--- src/rtl/iter_compare_unit_if.sv ---
// Request/response bundle for iter_compare_unit: operand handshake in, flag handshake out.
// master = requester side, slave = compare unit.
interface iter_compare_unit_if #(
  parameter int WIDTH = 32
);
  logic             in_valid;
  logic             in_ready;
  logic [WIDTH-1:0] a;
  logic [WIDTH-1:0] b;
  logic [2:0]       op;
  logic             out_valid;
  logic             out_ready;
  logic [WIDTH-1:0] result;
  logic             busy;

  modport master (
    output in_valid, a, b, op, out_ready,
    input  in_ready, out_valid, result, busy
  );

  modport slave (
    input  in_valid, a, b, op, out_ready,
    output in_ready, out_valid, result, busy
  );
endinterface

--- src/rtl/iter_compare_unit.sv ---
// Multi-cycle set-on-compare unit: scans operands MSB-first, CHUNK bits per cycle.
// Optional macro CMP_EARLY_EXIT_EN finishes on the first differing chunk.
module iter_compare_unit #(
  parameter int WIDTH = 32,
  parameter int CHUNK = 8
) (
  input  logic clk,
  input  logic rst,
  iter_compare_unit_if.slave bus
);
  localparam int N  = WIDTH / CHUNK;
  localparam int CW = (N > 1) ? $clog2(N) : 1;

  typedef enum logic [1:0] {IDLE, RUN, DONE} state_t;

  state_t           state_reg;
  logic [WIDTH-1:0] sa_reg;
  logic [WIDTH-1:0] sb_reg;
  logic [2:0]       op_reg;
  logic             gt_reg;
  logic             lt_reg;
  logic [CW-1:0]    cnt_reg;
  logic [WIDTH-1:0] result_reg;
  logic             in_ready_reg;
  logic             out_valid_reg;
  logic             busy_reg;

  logic [CHUNK-1:0] top_a;
  logic [CHUNK-1:0] top_b;
  logic             locked;
  logic             gt_next;
  logic             lt_next;
  logic             last_chunk;
  logic             finish;
  logic             flag;
  logic             signed_mode;
  logic [WIDTH-1:0] msb_flip;

  // Flipping the sign bit maps two's-complement order onto unsigned order.
  assign signed_mode = (bus.op == 3'b000) || (bus.op == 3'b010) ||
                       (bus.op == 3'b110) || (bus.op == 3'b111);
  assign msb_flip    = {signed_mode, {(WIDTH-1){1'b0}}};

  assign top_a      = sa_reg[WIDTH-1 -: CHUNK];
  assign top_b      = sb_reg[WIDTH-1 -: CHUNK];
  assign locked     = gt_reg | lt_reg;
  assign gt_next    = locked ? gt_reg : (top_a > top_b);
  assign lt_next    = locked ? lt_reg : (top_a < top_b);
  assign last_chunk = (cnt_reg == CW'(N - 1));

`ifdef CMP_EARLY_EXIT_EN
  assign finish = last_chunk || gt_next || lt_next;
`else
  assign finish = last_chunk;
`endif

  always_comb begin
    flag = 1'b0;
    case (op_reg)
      3'b000, 3'b001: flag = lt_next;
      3'b010, 3'b011: flag = gt_next;
      3'b100:         flag = !gt_next && !lt_next;
      3'b101:         flag = gt_next || lt_next;
      3'b110:         flag = !gt_next;
      default:        flag = !lt_next;
    endcase
  end

  always_ff @(posedge clk or posedge rst) begin
    if (rst) begin
      state_reg     <= IDLE;
      sa_reg        <= '0;
      sb_reg        <= '0;
      op_reg        <= '0;
      gt_reg        <= 1'b0;
      lt_reg        <= 1'b0;
      cnt_reg       <= '0;
      result_reg    <= '0;
      in_ready_reg  <= 1'b1;
      out_valid_reg <= 1'b0;
      busy_reg      <= 1'b0;
    end else begin
      case (state_reg)
        IDLE: begin
          if (bus.in_valid) begin
            sa_reg       <= bus.a ^ msb_flip;
            sb_reg       <= bus.b ^ msb_flip;
            op_reg       <= bus.op;
            gt_reg       <= 1'b0;
            lt_reg       <= 1'b0;
            cnt_reg      <= '0;
            in_ready_reg <= 1'b0;
            busy_reg     <= 1'b1;
            state_reg    <= RUN;
          end
        end
        RUN: begin
          gt_reg  <= gt_next;
          lt_reg  <= lt_next;
          sa_reg  <= sa_reg << CHUNK;
          sb_reg  <= sb_reg << CHUNK;
          cnt_reg <= cnt_reg + CW'(1);
          if (finish) begin
            result_reg    <= WIDTH'(flag);
            out_valid_reg <= 1'b1;
            state_reg     <= DONE;
          end
        end
        DONE: begin
          if (bus.out_ready) begin
            out_valid_reg <= 1'b0;
            in_ready_reg  <= 1'b1;
            busy_reg      <= 1'b0;
            state_reg     <= IDLE;
          end
        end
        default: state_reg <= IDLE;
      endcase
    end
  end

  assign bus.in_ready  = in_ready_reg;
  assign bus.out_valid = out_valid_reg;
  assign bus.result    = result_reg;
  assign bus.busy      = busy_reg;
endmodule

--- src/flat_wrapper.sv ---
// flat-port wrapper written by rule: the top's interface ports become plain ports
module iter_compare_unit_flat 
#(
  parameter int WIDTH = 32,
  parameter int CHUNK = 8
)
  (clk, rst, bus_in_valid, bus_a, bus_b, bus_op, bus_out_ready, bus_in_ready, bus_out_valid, bus_result, bus_busy);
  iter_compare_unit_if #(.WIDTH(WIDTH)) bus_i ();
  input  logic clk;
  input  logic rst;
  input wire logic [$bits(bus_i.in_valid)-1:0] bus_in_valid;
  input wire logic [$bits(bus_i.a)-1:0] bus_a;
  input wire logic [$bits(bus_i.b)-1:0] bus_b;
  input wire logic [$bits(bus_i.op)-1:0] bus_op;
  input wire logic [$bits(bus_i.out_ready)-1:0] bus_out_ready;
  output wire logic [$bits(bus_i.in_ready)-1:0] bus_in_ready;
  output wire logic [$bits(bus_i.out_valid)-1:0] bus_out_valid;
  output wire logic [$bits(bus_i.result)-1:0] bus_result;
  output wire logic [$bits(bus_i.busy)-1:0] bus_busy;
  assign bus_i.in_valid = bus_in_valid;
  assign bus_i.a = bus_a;
  assign bus_i.b = bus_b;
  assign bus_i.op = bus_op;
  assign bus_i.out_ready = bus_out_ready;
  assign bus_in_ready = bus_i.in_ready;
  assign bus_out_valid = bus_i.out_valid;
  assign bus_result = bus_i.result;
  assign bus_busy = bus_i.busy;
  iter_compare_unit #(.WIDTH(WIDTH), .CHUNK(CHUNK)) u_core (.clk(clk), .rst(rst), .bus(bus_i));
endmodule
--- config.mk ---
export PLATFORM = asap7
export DESIGN_NAME = iter_compare_unit_flat
export DESIGN_NICKNAME = d
export VERILOG_FILES = /design/src/rtl/iter_compare_unit_if.sv /design/src/rtl/iter_compare_unit.sv /design/src/flat_wrapper.sv
export SDC_FILE = /design/constraint.sdc
export NUM_CORES = 1
export LEC_CHECK = 0
export BUFFER_PORTS_ARGS = -buffer_cell BUFx2_ASAP7_75t_R
export CORE_AREA = 1.5 1.5 14.1 14.3
export CORNER = TC
export DETAILED_ROUTE_END_ITERATION = 8
export DIE_AREA = 0 0 15.6 15.8
export PLACE_DENSITY_LB_ADDON = 0.25
export SLEW_MARGIN = 20
export SYNTH_ARGS = -nofsm -noshare
export SYNTH_HDL_FRONTEND = slang
export SYNTH_SLANG_ARGS = --single-unit
--- constraint.sdc ---
# times in ps, capacitances in fF
create_clock -name clk -period 400 [get_ports clk]
set_input_delay 40 -clock clk [delete_from_list [all_inputs] [get_ports clk]]
set_output_delay 40 -clock clk [all_outputs]
set_load 0.5 [all_outputs]
--- asap7_excerpts/config.mk ---
# Excerpt of asap7/config.mk
# A value set with ?= is a default, which the design's own settings replace.
export DONT_USE_CELLS          = *x1p*_ASAP7* *xp*_ASAP7*
export DONT_USE_CELLS          += SDF* ICG*
export IO_PLACER_H             ?= M4
export IO_PLACER_V             ?= M5
export MIN_ROUTING_LAYER       ?= M2
export MIN_CLK_ROUTING_LAYER   ?= M4
export MAX_ROUTING_LAYER       ?= M7
--- asap7_excerpts/tech.lef ---
# Excerpt of asap7/lef/asap7_tech_1x_201209.lef
LAYER M1
  TYPE ROUTING ;
  DIRECTION VERTICAL ;
  PITCH 0.036 ;
  WIDTH 0.018 ;
END M1
LAYER M2
  TYPE ROUTING ;
  DIRECTION HORIZONTAL ;
  WIDTH 0.018 ;
  PITCH 0.045 0.036 ;
END M2
LAYER M3
  TYPE ROUTING ;
  DIRECTION VERTICAL ;
  PITCH 0.036 ;
  WIDTH 0.018 ;
END M3
LAYER M4
  TYPE ROUTING ;
  DIRECTION HORIZONTAL ;
  PITCH 0.048 ;
  WIDTH 0.024 ;
END M4
LAYER M5
  TYPE ROUTING ;
  DIRECTION VERTICAL ;
  PITCH 0.048 ;
  WIDTH 0.024 ;
END M5
LAYER M6
  TYPE ROUTING ;
  DIRECTION HORIZONTAL ;
  PITCH 0.064 ;
  WIDTH 0.032 ;
END M6
LAYER M7
  TYPE ROUTING ;
  DIRECTION VERTICAL ;
  PITCH 0.064 ;
  WIDTH 0.032 ;
  TYPE ROUTING ;
  DIRECTION VERTICAL ;
END M7
# Excerpt of asap7/lef/asap7sc7p5t_28_R_1x_220121a.lef
SITE asap7sc7p5t
  CLASS CORE ;
  SIZE 0.054 BY 0.270 ;
END asap7sc7p5t
--- asap7_excerpts/setRC.tcl ---
# Excerpt of asap7/setRC.tcl
# Resistance in kohm and capacitance in fF, per um of wire. Final timing uses extracted values instead.
set_layer_rc -layer M2 -resistance 4.62311E-02 -capacitance 1.84542E-01
set_layer_rc -layer M3 -resistance 3.63251E-02 -capacitance 1.53955E-01
set_layer_rc -layer M4 -resistance 2.03083E-02 -capacitance 1.89434E-01
set_layer_rc -layer M5 -resistance 1.93005E-02 -capacitance 1.71593E-01
set_layer_rc -layer M6 -resistance 1.18619E-02 -capacitance 1.76146E-01
set_layer_rc -layer M7 -resistance 1.25311E-02 -capacitance 1.47030E-01
set_wire_rc -signal -resistance 3.23151E-02 -capacitance 1.73323E-01
set_wire_rc -clock -resistance 5.13971E-02 -capacitance 1.44549E-01
--- asap7_excerpts/cells.lib ---
/* An excerpt, not the whole library; the values are those that the flow read. Cells: for some kinds
   of gate, the type with the most instances after synthesis (run 1). Some cells of the worst setup
   path after synthesis (run 1) are included. Some of that path's arcs have their delay table, in
   full. Of an arc's conditions, only those that set its delay on the path are kept. Units and
   nominal conditions, the same in each file, are given once. Everything else is left out. */
/* asap7/lib/NLDM/asap7sc7p5t_AO_RVT_TT_nldm_211120.lib.gz */
library (asap7sc7p5t_AO_RVT_TT_nldm_211120) {
  delay_model : table_lookup;
  capacitive_load_unit (1,ff);
  leakage_power_unit : "1pW";
  time_unit : "1ps";
  voltage_unit : "1V";
  input_threshold_pct_fall : 50;
  input_threshold_pct_rise : 50;
  nom_temperature : 25;
  nom_voltage : 0.7;
  output_threshold_pct_fall : 50;
  output_threshold_pct_rise : 50;
  slew_lower_threshold_pct_fall : 10;
  slew_lower_threshold_pct_rise : 10;
  slew_upper_threshold_pct_fall : 90;
  slew_upper_threshold_pct_rise : 90;
  operating_conditions (PVT_0P7V_25C) {
    process : 1;
    temperature : 25;
    voltage : 0.7;
  }
  lu_table_template (delay_template_7x7_x1) {
    variable_1 : input_net_transition;
    variable_2 : total_output_net_capacitance;
  }
  cell (AO221x1_ASAP7_75t_R) {
    area : 0.1458;
    pin (Y) {
      direction : output;
      function : "(A1 * A2) + (B1 * B2) + (C)";
      max_capacitance : 46.08;
      timing () {
        related_pin : "A2";
        timing_sense : positive_unate;
        timing_type : combinational;
        when : "(A1 * B1 * !B2 * !C)";
        cell_fall (delay_template_7x7_x1) {
          index_1 ("5, 10, 20, 40, 80, 160, 320");
          index_2 ("0.72, 1.44, 2.88, 5.76, 11.52, 23.04, 46.08");
          values ( \
            "29.4369, 33.0056, 38.9583, 49.2764, 68.417, 105.92, 180.633", \
            "30.7324, 34.3262, 40.2662, 50.5874, 69.7405, 107.228, 181.943", \
            "32.96, 36.5586, 42.5101, 52.8192, 71.9826, 109.478, 184.189", \
            "36.8443, 40.4554, 46.4079, 56.742, 75.904, 113.389, 188.104", \
            "42.5604, 46.3394, 52.4755, 62.9746, 82.2067, 119.742, 194.447", \
            "50.7205, 54.7259, 61.1414, 71.9487, 91.3744, 129.072, 203.753", \
            "61.9792, 66.3897, 73.3545, 84.6073, 104.347, 142.064, 216.844" \
          );
        }
      }
    }
    pin (A1) {
      direction : input;
      capacitance : 0.47191;
    }
    pin (A2) {
      direction : input;
      capacitance : 0.437606;
    }
    pin (B1) {
      direction : input;
      capacitance : 0.517836;
    }
    pin (B2) {
      direction : input;
      capacitance : 0.484954;
    }
    pin (C) {
      direction : input;
      capacitance : 0.481658;
    }
  }
}
/* asap7/lib/NLDM/asap7sc7p5t_INVBUF_RVT_TT_nldm_220122.lib.gz */
library (asap7sc7p5t_INVBUF_RVT_TT_nldm_211120) {
  cell (BUFx2_ASAP7_75t_R) {
    area : 0.0729;
    leakage_power () {
      value : 136.426;
    }
    pin (Y) {
      direction : output;
      function : "A";
      max_capacitance : 92.16;
    }
    pin (A) {
      direction : input;
      capacitance : 0.534279;
    }
  }
}
/* asap7/lib/NLDM/asap7sc7p5t_OA_RVT_TT_nldm_211120.lib.gz */
library (asap7sc7p5t_OA_RVT_TT_nldm_211120) {
  lu_table_template (delay_template_7x7_x1) {
    variable_1 : input_net_transition;
    variable_2 : total_output_net_capacitance;
  }
  cell (OAI21x1_ASAP7_75t_R) {
    area : 0.11664;
    pin (Y) {
      direction : output;
      function : "(!A1 * !A2) + (!B)";
      max_capacitance : 46.08;
      timing () {
        related_pin : "B";
        timing_sense : negative_unate;
        timing_type : combinational;
        when : "(!A1 * A2)";
        cell_rise (delay_template_7x7_x1) {
          index_1 ("5, 10, 20, 40, 80, 160, 320");
          index_2 ("0.72, 1.44, 2.88, 5.76, 11.52, 23.04, 46.08");
          values ( \
            "5.88369, 7.38164, 10.3578, 16.1743, 27.6714, 50.6539, 96.2304", \
            "7.60253, 9.22537, 12.1412, 17.976, 29.5605, 52.441, 97.9558", \
            "10.0604, 12.2765, 15.8883, 21.7398, 33.3176, 56.1454, 101.611", \
            "13.3827, 16.5399, 21.5145, 29.0774, 40.9278, 63.4128, 109.339", \
            "17.9001, 22.2885, 29.1687, 39.7426, 55.1024, 79.0053, 123.973", \
            "23.9921, 30.0369, 39.4875, 54.3169, 75.889, 107.361, 154.853", \
            "32.6278, 40.5544, 53.4187, 73.6242, 103.975, 147.918, 211.22" \
          );
        }
      }
    }
    pin (A1) {
      direction : input;
      capacitance : 1.1124;
    }
    pin (A2) {
      direction : input;
      capacitance : 0.952497;
    }
    pin (B) {
      direction : input;
      capacitance : 1.25069;
    }
  }
}
/* asap7/lib/NLDM/asap7sc7p5t_SEQ_RVT_TT_nldm_220123.lib */
library (asap7sc7p5t_SEQ_RVT_TT_nldm_220123) {
  cell (DFFASRHQNx1_ASAP7_75t_R) {
    area : 0.37908;
    leakage_power () {
      value : 288.555;
    }
    pin (QN) {
      direction : output;
      function : "IQN";
      max_capacitance : 46.08;
    }
    pin (CLK) {
      direction : input;
      capacitance : 0.462899;
    }
    pin (D) {
      direction : input;
      capacitance : 0.561679;
    }
    pin (RESETN) {
      direction : input;
      capacitance : 0.73979;
    }
    pin (SETN) {
      direction : input;
      capacitance : 1.07945;
    }
    ff (IQN,IQNN) {
      clear : "!SETN";
      clocked_on : "CLK";
      next_state : "!D";
      preset : "!RESETN";
    }
  }
}
/* asap7/lib/NLDM/asap7sc7p5t_SIMPLE_RVT_TT_nldm_211120.lib.gz */
library (asap7sc7p5t_SIMPLE_RVT_TT_nldm_211120) {
  cell (NAND2x1_ASAP7_75t_R) {
    area : 0.08748;
    leakage_power () {
      value : 91.2355;
    }
    pin (Y) {
      direction : output;
      function : "(!A) + (!B)";
      max_capacitance : 46.08;
    }
    pin (A) {
      direction : input;
      capacitance : 0.990183;
    }
    pin (B) {
      direction : input;
      capacitance : 0.990331;
    }
  }
}
After elaboration in Yosys (flattened, before gate mapping). Cells that the tools add are included.

Flip-flop bits (word level): 77. Word-level logic and storage cells: 76. Output and inout port bits: 35.

Bitwise gates (word level): 3. Add/subtract/negate cells: 1. Mux-type cells: 23. $lt $le $gt $ge: 2. Equal/unequal tests: 15. Reduce and logical (&&, ||, !) cells: 21.

Operators with widths (count): $pmux 32 s2 (2); $mux 32 (2); $xor 32x32->32 (2); $eq 3x3->1 const B (5); $pmux 1 s2 (5); $eq 3x2->1 const B (3); $reduce_and 3->1 (3); $gt 8x8->1 (1); $lt 8x8->1 (1); $mux 2 (4); $mux 1 (7); $logic_not 3->1 (2); $pmux 2 s3 (1); $reduce_and 2->1 (3); $reduce_bool 2->1 (3); $pmux 1 s5 (1); $eq 2x2->1 const B (2); $logic_or 1x1->1 (4); $ne 2x2->1 const B (2); $pmux 2 s2 (1); $reduce_or 2->1 (2); $eq 3x1->1 const B (1); $add 2x1->2 const B (1); $eq 2x1->1 const B (1); other kinds (5) (6).

Depth between registers and ports, before layout. Gate-level depths: netlist (run 1).

Depth after elaboration: 7. Depth in mapped cells: 7. Mapped depth without buffers: 7.

Worst setup path before layout (run 1). OpenSTA, ideal clock, no wires.

Path type: flip-flop to flip-flop. Start: register u_core.sb_reg[30]. End: register u_core.result_reg[0], in the netlist u_core.bus.result[0]. Data arrival time: 271.1 ps. Data required time: 381.1 ps. Path buffers: 0. Cell stages (with the launch flop): 8. Setup slack: 110.0 ps. Period minus slack after synthesis: 290.0 ps. Path through: DFFASRHQNx1 -> XNOR2x1 -> OA211x2 -> AO221x1 -> AO21x2 -> OAI21x1 -> OA211x2 -> AO211x2.

Cells in the longest elaborated chain, start to end: 5. Elaborated cells on any way between the ends: 9. Those cells by class: order compare: 2; mux: 3; reduce/logical: 4.

RTL lines: from (decl) (line iter_compare_unit.sv:18) `logic [WIDTH-1:0] sb_reg;`; from (signal assigned) (line iter_compare_unit.sv:87) `sb_reg <= bus.b ^ msb_flip;`; from (signal assigned) (line iter_compare_unit.sv:101) `sb_reg <= sb_reg << CHUNK;`; $gt 8x8->1 or $lt 8x8->1 (tied branches) (line iter_compare_unit.sv:47, iter_compare_unit.sv:48); $mux 1, on equally long branches (line iter_compare_unit.sv:47, iter_compare_unit.sv:48); $logic_not 1->1, on equally long branches (line iter_compare_unit.sv:62, iter_compare_unit.sv:64, iter_compare_unit.sv:65); $logic_and 1x1->1 (line iter_compare_unit.sv:62) `3'b100: flag = !gt_next && !lt_next;`; $pmux 1 s5 * (line iter_compare_unit.sv:59) `case (op_reg)`; to (signal assigned) (line iter_compare_unit.sv:104) `result_reg <= WIDTH'(flag);`; to (decl) (line iter_compare_unit.sv:23) `logic [WIDTH-1:0] result_reg;`.

Every way passes the cells marked *; elsewhere a longest branch is shown, timed or not. A chain may end at the register's enable or synchronous reset.

Worst setup path in the final report (run 1). Ends and elaborated chain as after synthesis.

Cells and area after synthesis (run 1), for the excerpt's cell types.
Cells by type: DFFASRHQNx1 (count 77, total area 29.189 sq um); BUFx2 (count 56, total area 4.082 sq um); NAND2x1 (count 51, total area 4.461 sq um); OAI21x1 (count 5, total area 0.583 sq um); AO221x1 (count 1, total area 0.146 sq um); types not in the excerpt (25) (count 209, total area 21.797 sq um); total (count 399, total area 60.259 sq um).

Slew, load and delay along the worst setup path after synthesis (run 1). OpenSTA, ideal clock, no wires.

Path type: flip-flop to flip-flop. Clock arrival at the launching flip-flop: 0.0 ps.

Arcs: DFFASRHQNx1 (timing arc CLK -> QN, edges rise -> fall, input transition 0.0 ps, fanout 4, load 4.23 fF, arc delay 71.8 ps, output arrival 71.8 ps); XNOR2x1 (timing arc B -> Y, edges fall -> fall, input transition 46.7 ps, fanout 2, load 0.94 fF, arc delay 30.6 ps, output arrival 102.4 ps); OA211x2 (timing arc C -> Y, edges fall -> fall, input transition 17.7 ps, fanout 1, load 0.44 fF, arc delay 38.5 ps, output arrival 140.8 ps); AO221x1 (timing arc A2 -> Y, edges fall -> fall, input transition 12.1 ps, fanout 1, load 0.57 fF, arc delay 30.5 ps, output arrival 171.3 ps); AO21x2 (timing arc B -> Y, edges fall -> fall, input transition 11.2 ps, fanout 4, load 3.76 fF, arc delay 32.2 ps, output arrival 203.5 ps); OAI21x1 (timing arc B -> Y, edges fall -> rise, input transition 19.0 ps, fanout 3, load 2.58 fF, arc delay 14.8 ps, output arrival 218.3 ps); OA211x2 (timing arc C -> Y, edges rise -> rise, input transition 30.0 ps, fanout 1, load 0.81 fF, arc delay 29.9 ps, output arrival 248.2 ps); AO211x2 (timing arc B -> Y, edges rise -> rise, input transition 11.8 ps, fanout 1, load 0.56 fF, arc delay 22.9 ps, output arrival 271.1 ps).

Data arrival time: 271.1 ps. Data required time: 381.1 ps. Setup slack: 110.0 ps.

==> results of run 1 <==
[logic make-up after synthesis]
group / count (synthesis) / synth area share
AO/OA/AOI/OAI: 147 / 0.290
XOR/XNOR: 9 / 0.0249
buffers and inverters: 95 / 0.0973
flip-flops: 77 / 0.484
other: 2 / 0.00145
AND/OR/NAND/NOR: 69 / 0.102
[power breakdown]
| part | switching, uW | internal [uW] | total [uW] |
|---|---|---|---|
| registers | 98.6 | 381 | 479 |
| clock network | 78.2 | 82.3 | 161 |
| logic | 339 | 315 | 654 |
[cells in the mapped netlist (all sizes together) (5+ instances only)]
master	count	area, um^2
DFFASRHQN	77	29.2
INV	39	1.78
OA21	7	0.714
OA211	49	5.72
AO22	20	2.62
XNOR2	6	1.02
NAND2	51	4.46
OAI21	5	0.583
BUF	56	4.08
AO21	11	0.977
AOI21	46	5.37
AND3	5	0.437
[layer usage]
metal,global-route usage,share of wire
M7,0,0
M6,0,0
M5,0.0339,0.078
M4,0.0220,0.074
M3,0.116,0.46
M2,0.128,0.38
[per-stage QoR]
step	instance area [um^2]	total power (uW)
2_1_floorplan	64.9	1090
3_3_place_gp	69.5	1130
3_5_place_dp	69.5	1140
4_1_cts	72.9	1300
5_1_grt	72.9	1360
6_report	72.9	1290
[worst min path at each step]
stage,from,end,slack (ps),depth (start not counted)
after floorplan,bus_a[0],u_core.sa_reg[0],47,1
after global placement,u_core.sb_reg[9],u_core.sb_reg[9],57,1
after detailed placement,u_core.bus.out_valid,u_core.bus.out_valid,57,1
after CTS,bus_b[6],u_core.sb_reg[6],7,3
after global routing,bus_b[6],u_core.sb_reg[6],5,3
final,bus_b[3],u_core.sb_reg[3],9,3
[area by class of cell]
class,count,share of cell area
clock inverter,2,0.00200
inverter,39,0.0246
sequential,77,0.400
timing repair buffer,100,0.103
clock buffer,14,0.0240
tie,108,0.0648
tap,92,0.0368
multi-input combinational,225,0.345
[worst register-to-register path: cells and delay by family, from the launching register on]
kind	cells	stage delay (ps)
xor+xnor	1	33
compound gates	6	173
flops	1	81
[cells in the final DEF (no fill, tap or decap), drive strengths merged]
cell / netlist / layout
TIEHI: 1 / 77
AO32: 2 / 2
OAI22: 3 / 3
INV: 39 / 41
BUF: 56 / 114
OR3: 3 / 3
OA211: 49 / 49
AND2: 3 / 3
AO211: 2 / 2
AO22: 20 / 20
NOR2: 3 / 3
DFFASRHQN: 77 / 77
AO21: 11 / 11
OR2: 3 / 3
TIELO: 1 / 31
AO221: 1 / 1
NAND2: 51 / 51
OA21: 7 / 7
XOR2: 3 / 3
AOI21: 46 / 46
AND4: 1 / 1
AO31: 1 / 1
XNOR2: 6 / 6
AND3: 5 / 5
OAI21: 5 / 5
==> metrics.txt, run 1 <==
outcome complete, no violations; CP top delay family compound AO/OA/AOI/OAI gates; worst-margin pin slew about 150 ps; R2R setup slack 96 ps; Crit. Startpoint u_core.sb_reg[30]; die area between 200 and 250 um^2; synthesized flop and latch total 77; Hold/Removal Path Class input pin to flip-flop; I/O pin count 106; die height about 16 um; WL/cell 1.81 um; max-slew violation count 0; Reg-to-Reg Start u_core.sb_reg[30]; crit path DAT ~350 ps; RD Place Congestion just over 0.5; Die W about 16 um; largest net degree at the start of global routing 67; first-pass detailed-route iteration total 3; Pleak roughly 0.042 uW; nets between 600 and 700; number of synthesis warnings 1; worst endpoint required time 447 ps; Post-synth ARST share 1.00; Fill cells 843; Overflow after GRT 0; first-pass GRT wire length approximately 1900 um; Initial Util 0.386; PortBufs 74; CP most frequent cell OA211x2; f_max roughly 3300 MHz; Tot GR Track Use 0.0608; Synth Flop Type DFFASRHQNx1; max incr delay on CP ~81 ps; diodes inserted 0; Post-CTS Hold Fix Bufs 21; Slew HR 0.547; Area Growth Syn to Fin 21.0%; CTS tree built; clk buf depth 2; Multi-input gate area 25.1 um^2; Buf/Inv on CP 0; Final Cycle Share 0.760; Yosys cell types 30; CP Depth 7; Placed Instances between 600 and 700; final setup margin between 90 and 100 ps; CP Max Fanout 4; Final Non-Filler Cells between 600 and 700; Hold Fails Final Rpt 0; RSZ-0062 raised after global routing no; drt total wl between 1000 and 1500 um; Crit Reg-Reg Endpoint u_core.bus.result[0]; Post-DRT Antenna Nets 0; slowest CP cell DFFASRHQNx1; ratio of cells with drive above 1 in the final layout 0.338; worst hold slack around 9.3 ps; Routed M2 length 455 um; CP startpoint kind flip-flop; number of buffers created by CTS 9; worst skew pair latency approximately 63 ps; Clock Tree Root BUFx4; pre-CTS setup slack 101 ps; post-layout util 0.466; core area about 160 um^2; routed wl M4 a little under 90 um; min cycle time layout slightly above 300 ps; Reg2Reg Depth 7; via count approximately 4000; Max Clock Skew 3.91 ps; Setup CP Type flip-flop to flip-flop; worst setup path endpoint u_core.bus.result[0]; number of global-route vias before repair approximately 3900; worst vdd ir 4.41 mV; sequential area share after synthesis 0.484; FP Rows 46; Gate Count Post-Synth between 300 and 400; CTS sink cnt 77; synthesized area per cell 0.151 um^2; setup tns final 0 ps; DRC viols 0; Power Dens Cells roughly 18000 mW/mm^2; critical path cell sequence XNOR2x1 -> OA211x2 -> AO221x1 -> AO21x2 -> OAI21x1 -> OA211x2 -> AO211x2; setup bufs post-CTS 0; endpoints failing setup 0; nature of the critical path endpoint flip-flop; Post-Syn Area about 60 um^2; CTS clock-pin slew for the worst setup and hold paths between 20 and 25 ps; Final HPWL DP between 800 and 900 um; post-cts sizing count 0; via-per-instance ratio about 6; register area 29.2 um^2; H-tree levels 3; initial DRC count 106; maxcap violations 0; M3 WL post-DR around 550 um
Note: power is estimated with default switching activity, not from simulation.
==> inputs of run 2 (changes only) <==
==> constraint.sdc (replaced) <==
# times in ps, capacitances in fF
create_clock -name clk -period 260 [get_ports clk]
set_input_delay 26 -clock clk [delete_from_list [all_inputs] [get_ports clk]]
set_output_delay 26 -clock clk [all_outputs]
set_load 0.5 [all_outputs]
==> run 2 against run 1 <==
The flow now finishes with violations (negative setup slack). Combinational power rose by 83%. Sequential power rose by 50%. Sequential share of layout area fell by 3.0 points. Core utilization rose by 3.8 points. First-iteration DRC count rose by 10%. Register-to-register slack got worse by 120 ps. Via count rose by 8.8%. Routed wire length rose by 8.4%. Highest routed layer unchanged.
==> metrics.txt, run 2 (same netlist as run 1, synthesis figures left out) <==
outcome complete, but fails checks; failing checks negative setup slack; CTS clock-pin slew for the worst setup and hold paths roughly 24 ps; number of buffers created by CTS 9; Reg2Reg Depth 7; largest net degree at the start of global routing 65; critical path cell sequence XNOR2x1 -> OA211x2 -> AO221x1 -> AO21x2 -> AND3x1 -> OAI22x1 -> AO211x2; maxcap violations 0; Clock Tree Root BUFx4; Max Clock Skew approximately 3.7 ps; nature of the critical path endpoint flip-flop; Tot Pwr about 2100 uW; Area Growth Syn to Fin 30.8%; R2R setup slack -22 ps; hold depth 4; number of global-route vias before repair between 4000 and 5000; first-pass GRT wire length roughly 2000 um; Setup CP Type flip-flop to flip-flop; PortBufs 74; CTS tree built; Reg-to-Reg Start u_core.sa_reg[30]; f_max approximately 3500 MHz; M3 WL post-DR 617 um; slowest CP cell DFFASRHQNx1; Die W around 16 um; worst endpoint required time just over 300 ps; max-slew violation count 0; Slew HR 0.471; first-pass detailed-route iteration total 4; design area about 79 um^2; Final Cycle Share 1.08; CP top delay family compound AO/OA/AOI/OAI gates; Crit Reg-Reg Endpoint u_core.bus.result[0]; H-tree levels 3; Pleak between 0.04 and 0.05 uW; placed inst area 72.2 um^2; Post-DRT Antenna Nets 0; DRC viols 0; Hold Fails Final Rpt 0; routed wl M4 107 um; worst skew pair latency about 63 ps; FP Rows 46; RD Place Congestion between 0.5 and 0.6; max incr delay on CP a little under 70 ps; Overflow after GRT 0; Hold/Removal Path Class input pin to flip-flop; via-per-instance ratio 6.08; die height around 16 um; initial DRC count ~120; die area about 250 um^2; final setup margin -21.7 ps; via count roughly 4400; min-delay src bus_a[21]; clk buf depth 2; Buf/Inv on CP 0; drt total wl between 1000 and 1500 um; pre-CTS setup slack -21.2 ps; Routed M2 length around 480 um; RSZ-0062 raised after global routing yes; WL/cell approximately 1.8 um; Fill cells 847; Initial Util 0.386; worst vdd ir roughly 8.4 mV; worst-margin pin slew about 170 ps; min cycle time layout around 280 ps; Final HPWL DP 962 um; hold endpoint u_core.sa_reg[21]; setup tns final -21.7 ps; Tot GR Track Use 0.0651; I/O pin count roughly 110; CP Max Fanout 4; CP startpoint kind flip-flop; nets approximately 700; endpoints failing setup 1; ratio of cells with drive above 1 in the final layout 0.410; most frequent cells in the layout BUFx2, DFFASRHQNx1, TIEHIx1; core area 156 um^2; Power Dens Cells roughly 27000 mW/mm^2; diodes inserted 0; CTS sink cnt 77; commonest non-fill, non-tap cell in the layout BUFx2; crit path DAT roughly 330 ps
## run 2: per-stage QoR
step / utilization / cells / hold slack (ps)
after floorplan: - / 505 / 32.7
after global placement: 0.462 / 643 / 42.6
after detailed placement: 0.462 / 643 / 43.2
after CTS: 0.492 / 698 / 0.208
after global routing: 0.504 / 722 / 0.0346
final: 0.504 / 722 / 1.85
## run 2: report_power, final
group	total (uW)	switching [uW]	internal, uW
combinational	1200	585	611
sequential	720	134	586
clock	234	116	118
## run 2: what timing repair did
action / 4_1_cts / 5_1_grt
gates cloned: 0 / 0
hold endpoints to repair: 33 / 20
setup buffers: 1 / 4
resized for setup: 1 / 1
pin swaps: 2 / 0
endpoints found under the setup margin: 2 / 39
hold buffers: 39 / 20
## run 2: worst max-delay path by stage
stage / slack (ps) / endpoint / depth (start not counted) / start
after floorplan: -26 / u_core.bus.result[0] / 7 / u_core.sb_reg[30]
after global placement: -16 / u_core.bus.result[0] / 7 / u_core.sa_reg[31]
after CTS: -22 / u_core.bus.result[0] / 7 / u_core.sa_reg[30]
after detailed placement: -21 / u_core.bus.result[0] / 7 / u_core.sa_reg[31]
final: -22 / u_core.bus.result[0] / 7 / u_core.sa_reg[30]
after global routing: -29 / u_core.bus.result[0] / 7 / u_core.sa_reg[30]
## run 2: final cells by class
class                           count  area (um^2)  area share
Inverter                           39         1.79      0.0228
Multi-Input combinational cell    225         25.2       0.320
Timing Repair Buffer              166         13.5       0.171
Clock buffer                       15         1.72      0.0218
Tie cell                          108         4.72      0.0599
Tap cell                           92         2.68      0.0340
Sequential cell                    77         29.2       0.370
## run 2: per-layer routing
metal  part of all wire  vias to the layer above  track usage
M1                    -                     1680            -
M2                 0.37                     2410        0.139
M3                 0.48                      227        0.126
M4                0.083                       75       0.0228
M5                0.069                        0       0.0329
M6                    0                        0            0
M7                    0                        -            0
## run 2: worst reg2reg max path: cells and delay by family (launching register included)
kind / cells / stage delay (ps)
and+or+nand+nor: 1 / 22
DFF: 1 / 70
AOI/OAI and AO/OA: 5 / 145
xor gates and xnor gates: 1 / 29
